[src/rtl/stand_cell_array.sv]
// stand_cell_array: multi-channel clocked model of a discrete logic cell with
// separate high-to-low and low-to-high propagation delays, counted in cycles
// of the sampling clock U. Each channel drives its output towards the target
// T = D ^ INVERT after the delay selected by the direction of the change.
// MODE selects between the legacy two-counter response, which passes short
// pulses through as full-width excursions, and the inertial response, which
// swallows pulses shorter than the delay and records them in GLITCH.

module stand_cell_array #(
    parameter int unsigned      WIDTH  = 8,
    parameter int unsigned      TPHL   = 7,
    parameter int unsigned      TPLH   = 31,
    parameter bit               INVERT = 1'b1,
    parameter bit               MODE   = 1'b1,
    parameter logic [WIDTH-1:0] INIT   = '1
) (
    input  logic             U,
    input  logic             RESET,
    input  logic [WIDTH-1:0] D,
    input  logic             CLRGLITCH,
    output logic [WIDTH-1:0] Q,
    output logic [WIDTH-1:0] BUSY,
    output logic [WIDTH-1:0] GLITCH
);

    // Counters only ever need to reach the larger of the two delays.
    localparam int unsigned MAXD = (TPHL > TPLH) ? TPHL : TPLH;
    localparam int unsigned CW   = ($clog2(MAXD + 1) > 1) ? $clog2(MAXD + 1) : 1;

    localparam logic [CW-1:0] TPHL_C = CW'(TPHL);
    localparam logic [CW-1:0] TPLH_C = CW'(TPLH);

    for (genvar i = 0; i < WIDTH; i++) begin : g_ch

        logic t;
        logic q_q, q_d;
        logic glitch_q, glitch_d;

        assign t = D[i] ^ INVERT;

        if (MODE) begin : g_inertial

            logic [CW-1:0] cnt_q, cnt_d;
            logic [CW-1:0] dly;

            assign dly = t ? TPLH_C : TPHL_C;

            // Inertial next state: count while the target differs, commit on
            // saturation, and drop a partial count as a rejected glitch.
            always_comb begin
                q_d      = q_q;
                cnt_d    = cnt_q;
                glitch_d = glitch_q & ~CLRGLITCH;
                if (t == q_q) begin
                    if (cnt_q != '0) begin
                        cnt_d    = '0;
                        glitch_d = 1'b1;
                    end
                end else if (cnt_q != dly) begin
                    cnt_d = cnt_q + 1'b1;
                end else begin
                    q_d   = t;
                    cnt_d = '0;
                end
            end

            // Channel state register with synchronous reset.
            always_ff @(posedge U) begin
                if (RESET) begin
                    q_q      <= INIT[i];
                    cnt_q    <= '0;
                    glitch_q <= 1'b0;
                end else begin
                    q_q      <= q_d;
                    cnt_q    <= cnt_d;
                    glitch_q <= glitch_d;
                end
            end

            assign BUSY[i] = (cnt_q != '0);

        end else begin : g_legacy

            logic [CW-1:0] hc_q, hc_d;
            logic [CW-1:0] lc_q, lc_d;

            // Legacy next state: the active side counter runs up to its delay
            // while Q is forced to the opposite level; the idle side is cleared.
            always_comb begin
                q_d      = q_q;
                hc_d     = hc_q;
                lc_d     = lc_q;
                glitch_d = glitch_q & ~CLRGLITCH;
                if (!t) begin
                    lc_d = '0;
                    if (hc_q != TPHL_C) begin
                        q_d  = 1'b1;
                        hc_d = hc_q + 1'b1;
                    end else begin
                        q_d = 1'b0;
                    end
                end else begin
                    hc_d = '0;
                    if (lc_q != TPLH_C) begin
                        q_d  = 1'b0;
                        lc_d = lc_q + 1'b1;
                    end else begin
                        q_d = 1'b1;
                    end
                end
            end

            // Channel state register with synchronous reset.
            always_ff @(posedge U) begin
                if (RESET) begin
                    q_q      <= INIT[i];
                    hc_q     <= '0;
                    lc_q     <= '0;
                    glitch_q <= 1'b0;
                end else begin
                    q_q      <= q_d;
                    hc_q     <= hc_d;
                    lc_q     <= lc_d;
                    glitch_q <= glitch_d;
                end
            end

            // Only one side is ever non-zero, so the active side is whichever
            // counter has left zero; it stays busy until it saturates.
            assign BUSY[i] = ((hc_q != '0) && (hc_q != TPHL_C)) ||
                             ((lc_q != '0) && (lc_q != TPLH_C));

        end

        assign Q[i]      = q_q;
        assign GLITCH[i] = glitch_q;

    end

endmodule

[config.mk]
export PLATFORM = ihp-sg13g2
export DESIGN_NAME = stand_cell_array
export DESIGN_NICKNAME = d
export VERILOG_FILES = /design/src/rtl/stand_cell_array.sv
export SDC_FILE = /design/constraint.sdc
export NUM_CORES = 1
export LEC_CHECK = 0
export BUFFER_PORTS_ARGS = -buffer_cell sg13g2_buf_1
export CAP_MARGIN = 10
export CORE_ASPECT_RATIO = 0.7
export CORE_MARGIN = 20
export CORE_UTILIZATION = 62
export DETAILED_ROUTE_END_ITERATION = 8
export GPL_ROUTABILITY_DRIVEN = 0
export GPL_TIMING_DRIVEN = 0
export PLACE_DENSITY = 0.83
export SLEW_MARGIN = 20
export SYNTH_ARGS = -nofsm -noshare
export SYNTH_HDL_FRONTEND = slang
export SYNTH_SLANG_ARGS = --single-unit
[constraint.sdc]
create_clock -name U -period 1.58 [get_ports U]
set_clock_uncertainty 0.1 [all_clocks]
set_input_delay 0.395 -clock U [delete_from_list [all_inputs] [get_ports U]]
set_output_delay 0.395 -clock U [all_outputs]
set_load 0.01 [all_outputs]
Word-level counts from Yosys, hierarchy flattened --
Cells that the tools add are included.
Cells by class: reduce and logical (&&, ||, !) cells 16, eq/ne operators 24, add/sub/neg operators 8, bitwise gates (word level) 33, multiplexer cells 48
Operators by type and width (count):
- two-way mux 5 bit | 32
- adder 5 x 1 -> 5 bit, second input constant | 8
- inequality test 5 bit | 8
- nonzero test 5 bit | 8
- NOT 1 bit | 25
- two-way mux 1 bit | 16
- inequality test 2 bit, second input constant | 8
- AND reduction 2 bit | 8
- AND 1 bit | 8
- == test 1 bit | 8
Word-level totals: flip-flop bits (word level) 56, word-level logic and storage cells 153, output and inout port bits 24

Logic depth before layout (Yosys ltp) --
depth after elaboration 4, depth in mapped cells 5, depth with buffers taken out 4

Worst setup path before layout --
Ideal clock, no wire load.
kind input to register, start point input RESET, end point register g_ch[5].g_inertial.cnt_q[3], stages 5, required time 1.352 ns, slack 0.553 ns, arrival 0.798 ns, library setup time 0.128 ns, cell sequence buf_4 -> inv_2 -> buf_2 -> nand3_1 -> o21ai_1
RTL lines:
- start, declared | line 18 | input logic RESET,
- end signal, assigned | line 75 | cnt_q <= cnt_d;
- end, declared | line 43 | logic [CW-1:0] cnt_q, cnt_d;

Worst setup path after layout --
start point register g_ch[3].g_inertial.cnt_q[1], end point output BUSY[3]
On the way: cells in the longest elaborated chain, start to end 1
Ends and longest elaborated chain:
- start, declared | line 43
- start signal, assigned | line 75
- nonzero test 5 bit | line 80 | assign BUSY[i] = (cnt_q != '0);
- end, declared | line 22 | output logic [WIDTH-1:0] BUSY,
Every way passes these cells.

==> flow_summary.html <==
<table>
<tr><th>Metric</th><th>Value</th></tr>
<tr><th colspan="2">Clock tree</th></tr>
<tr><td>CTS tree</td><td>done</td></tr>
<tr><td>H-tree Lvls</td><td>3</td></tr>
<tr><td>Clock latency on the worst-skew pair</td><td>230 ps</td></tr>
<tr><td>Reg clk slew, reported paths</td><td>50 ps</td></tr>
<tr><td>Root buf cell</td><td>sg13g2_buf_4</td></tr>
<tr><td>Number of buffers added to fix hold violations after cts</td><td>0</td></tr>
<tr><td>Maximum buffer depth of the clock tree</td><td>2</td></tr>
<tr><td>Number of sinks handled by clock tree synthesis</td><td>56</td></tr>
<tr><td>Number of buffers created by CTS</td><td>9</td></tr>
<tr><td>Number of buffers inserted to repair setup after CTS</td><td>0</td></tr>
<tr><td>Post-cts sizing count</td><td>0</td></tr>
<tr><th colspan="2">Timing</th></tr>
<tr><td>Worst slew margin relative to its limit</td><td>roughly nine tenths</td></tr>
<tr><td>Max-fanout violation count</td><td>0</td></tr>
<tr><td>Total count of hold-check failures in the final report</td><td>0</td></tr>
<tr><td>Count of pins over their slew limit</td><td>0</td></tr>
<tr><td>Count of endpoints failing setup in the final report</td><td>0</td></tr>
<tr><td>Final period util</td><td>a little under 90%</td></tr>
<tr><td>Worst hold slack</td><td>199 ps</td></tr>
<tr><td>Time the worst path needs with I/O delays and setup</td><td>1390 ps</td></tr>
<tr><td>Fmax achieved</td><td>0.721 GHz</td></tr>
<tr><td>Least-Margin Pin Slew</td><td>223 ps</td></tr>
<tr><td>Setup repair after global routing missed its margin</td><td>no</td></tr>
<tr><th colspan="2">Setup path</th></tr>
<tr><td>Endpoint required time on the critical path</td><td>between 1000 and 1500 ps</td></tr>
<tr><td>Type of the setup path with the least slack</td><td>register to output pin</td></tr>
<tr><td>Chain of cells forming the critical path</td><td>nor4_1 &gt; nand2b_1 &gt; buf_1</td></tr>
<tr><td>Logic depth of the worst register-to-register path</td><td>4</td></tr>
<tr><td>Largest stage delay on the critical path</td><td>between 200 and 250 ps</td></tr>
<tr><td>Crit path capture type</td><td>output pin</td></tr>
<tr><td>Highest fanout seen on the critical path</td><td>5</td></tr>
<tr><td>Master of the slowest instance on the critical path</td><td>sg13g2_dfrbpq_1</td></tr>
<tr><td>CP Launch Type</td><td>register</td></tr>
<tr><td>Crit path arrival time</td><td>890 ps</td></tr>
<tr><th colspan="2">Drt</th></tr>
<tr><td>Per-cell routed wire length</td><td>~20 um</td></tr>
<tr><td>DRC errors left</td><td>0</td></tr>
<tr><td>Via density per instance</td><td>5.40</td></tr>
<tr><td>Metal4 Wirelength</td><td>139 um</td></tr>
<tr><td>Metal2 routed wirelength after detailed routing</td><td>~4.6 mm</td></tr>
<tr><td>First-pass iteration count of the detailed router</td><td>4</td></tr>
<tr><td>WL final</td><td>8.26 mm</td></tr>
<tr><td>Via count of the routed design</td><td>approximately 2200</td></tr>
<tr><td>Sum of Metal3 wire segment lengths after detailed routing</td><td>3.50 mm</td></tr>
<tr><td>Antenna violation net count after detailed routing</td><td>0</td></tr>
<tr><td>Starting DRC count in detailed routing</td><td>88</td></tr>
<tr><th colspan="2">Pwr</th></tr>
<tr><td>Worst vdd rail ir drop</td><td>4.14 mV</td></tr>
<tr><td>Power density over the cells</td><td>457 mW/mm^2</td></tr>
<tr><td>Leakage dissipation</td><td>around 140 nW</td></tr>
<tr><th colspan="2">Logic synthesis</th></tr>
<tr><td>Proportion of synthesized chip area in sequential cells</td><td>53.6%</td></tr>
<tr><td>Area fraction of the dominant cell type after synthesis</td><td>between 50% and 60%</td></tr>
<tr><td>Complex-gate fraction of the synthesized area</td><td>9.00%</td></tr>
<tr><td>Simple logic cell fraction of the synthesized area</td><td>23.4%</td></tr>
<tr><td>Prevailing post-synth register cell</td><td>sg13g2_dfrbpq_1</td></tr>
<tr><td>Dominant combinational cell family by area after synthesis</td><td>simple AND/OR/NAND/NOR gates</td></tr>
<tr><td>Number of warnings issued by yosys</td><td>1</td></tr>
<tr><td>Top area cells in the synthesized netlist</td><td>sg13g2_dfrbpq_1 (54%), sg13g2_nor2_1 (6.1%), sg13g2_xor2_1 (4.8%)</td></tr>
<tr><td>Post-synth top area cell</td><td>sg13g2_dfrbpq_1</td></tr>
<tr><td>Proportion of synthesized area in mux cells</td><td>0%</td></tr>
<tr><td>Synthesized area divided by synthesized cell count</td><td>16.8 um^2</td></tr>
<tr><td>Yosys reg bits</td><td>56</td></tr>
<tr><td>Unique cell type count in the Yosys netlist</td><td>27</td></tr>
<tr><td>Post-synthesis cell area</td><td>between 0.005 and 0.006 mm^2</td></tr>
<tr><td>Parity-gate share of the synthesized area counting xor and xnor cells</td><td>9.37%</td></tr>
<tr><td>Number of instances in the synthesized netlist</td><td>304</td></tr>
<tr><th colspan="2">Global route</th></tr>
<tr><td>Number of antenna violations at the first check in global routing</td><td>0</td></tr>
<tr><td>Tot GR Track Use</td><td>6.86%</td></tr>
<tr><td>Sum of overflow across all layers after global routing</td><td>0</td></tr>
<tr><td>Pin count of the biggest net entering global routing</td><td>9</td></tr>
<tr><td>Number of global-route vias before repair</td><td>2164</td></tr>
<tr><td>Wire length of the first global-routing pass</td><td>approximately 13 mm</td></tr>
<tr><th colspan="2">Finish</th></tr>
<tr><td>Inserted Diodes</td><td>0</td></tr>
<tr><td>Post-route core utilization</td><td>76.1%</td></tr>
<tr><td>Total number of nets in the final design</td><td>around 420</td></tr>
<tr><td>Share of layout cells above drive strength 1</td><td>3.96%</td></tr>
<tr><td>Area added between synthesis and finish</td><td>15.5%</td></tr>
<tr><td>Post-route cell area</td><td>0.00591 mm^2</td></tr>
<tr><th colspan="2">Placement</th></tr>
<tr><td>I/O Buffers</td><td>33</td></tr>
<tr><td>HPWL after detailed placement</td><td>between 6 and 7 mm</td></tr>
<tr><td>Post-place instance area</td><td>0.00578 mm^2</td></tr>
<tr><th colspan="2">Die</th></tr>
<tr><td>Die Ht</td><td>116 um</td></tr>
<tr><td>Number of core rows</td><td>19</td></tr>
<tr><td>Chip width</td><td>149 um</td></tr>
<tr><td>Floorplan die area</td><td>between 0.015 and 0.02 mm^2</td></tr>
<tr><td>Starting density of the core</td><td>65.9%</td></tr>
<tr><td>Placeable core area</td><td>a little under 0.008 mm^2</td></tr>
<tr><td>Tap cells</td><td>0</td></tr>
<tr><td>Boundary Pins</td><td>35</td></tr>
<tr><th colspan="2">Run</th></tr>
<tr><td>Number of maximum-capacitance constraint violations</td><td>0</td></tr>
<tr><th colspan="2">Run status</th></tr>
<tr><td>Status</td><td>complete, no violations</td></tr>
<tr><th colspan="2">Min path</th></tr>
<tr><td>Worst min-delay path category</td><td>input pin to register</td></tr>
<tr><td>Worst hold path stage count</td><td>2</td></tr>
</table>
==> metrics by stage <==
stage               std cells  worst slack, ps  power (mW)  TNS (ps)
floorplan                 359              553        2.15         0
global placement          392              353        2.21         0
detailed placement        395            -27.0        2.22     -27.2
CTS                       404              181        2.71         0
global route              404              105        2.79         0
finish                    404              193        2.70         0
==> final cells by class <==
class | count | area (um^2)
flip-flops and latches | 56 | 2740
multi-input cells | 214 | 2140
fillers | 348 | 1850
tie cells | 56 | 406
repair buffers | 36 | 261
plain buffers | 19 | 147
clock buffers | 9 | 131
inverters | 14 | 78.0
==> worst max-delay path, delay by kind of cell (launching register included) <==
| kind | cells | cell delay, ps |
|---|---|---|
| simple gates | 2 | 310 |
| flops | 1 | 220 |
| buf+inv | 1 | 120 |
==> cells in the mapped netlist (all sizes together), types with 2 or more instances <==
cell type   n
a22oi      10
nand2b     12
nor2b       7
nand2      30
dfrbpq     56
a21oi      19
inv        14
nor4       10
o21ai      15
nand3      11
and3        7
and2        2
or4         2
xor2       17
nor2       43
xnor2      16
buf        19
nand3b      8
a221oi      3
==> power breakdown <==
group	total [mW]	internal, mW	switching [mW]
Sequential	1.99	1.95	0.0395
Combinational	0.207	0.0838	0.123
Clock	0.496	0.210	0.285
Total	2.70	2.25	0.448
==> worst paths after layout <==
path	startpoint	end	slack, ps
max	g_ch[3].g_inertial.cnt_q[1]	BUSY[3]	190
min	RESET	g_ch[7].g_inertial.cnt_q[3]	200
min reg2reg	g_ch[6].g_inertial.cnt_q[0]	g_ch[6].g_inertial.cnt_q[0]	210
max reg2reg	g_ch[5].g_inertial.cnt_q[0]	g_ch[5].g_inertial.cnt_q[3]	500
==> layer usage <==
layer,vias up,track usage (%),share of wire [%]
Metal5,-,0,0
Metal4,0,0.0792,1.7
Metal2,950,18.1,56
Metal1,1200,-,-
Metal3,32,10.1,42
==> placed cells by master (no fill, tap or decap) <==
cell type	n
sg13g2_nor4_2	2
sg13g2_buf_2	1
sg13g2_or2_1	1
sg13g2_xor2_1	17
sg13g2_a22oi_1	10
sg13g2_nand2b_1	10
sg13g2_nor3_1	1
sg13g2_buf_4	10
sg13g2_and2_1	2
sg13g2_inv_2	1
sg13g2_xnor2_1	16
sg13g2_o21ai_1	15
sg13g2_nand3_1	11
sg13g2_nand2_1	30
sg13g2_inv_1	13
sg13g2_tiehi	56
sg13g2_nor2b_1	7
sg13g2_a21oi_1	19
sg13g2_dfrbpq_1	56
sg13g2_nand2b_2	2
sg13g2_a221oi_1	3
sg13g2_and3_1	7
sg13g2_nor4_1	8
sg13g2_or4_1	2
sg13g2_nand3b_1	8
sg13g2_nor2_1	43
sg13g2_buf_1	53
==> flip-flops by register name (all words and copies together), names as in the netlist <==
register,flops
g_ch.g_inertial.cnt_q,40
g_ch.glitch_q,8
g_ch.q_q,8
==> cells by family after synthesis <==
kind of cell	count (synthesis)
compound gates	47
xor+xnor	33
buf+inv	33
flops	56
other cells	1
simple gates	134
Power figures use the tool's default switching activity.
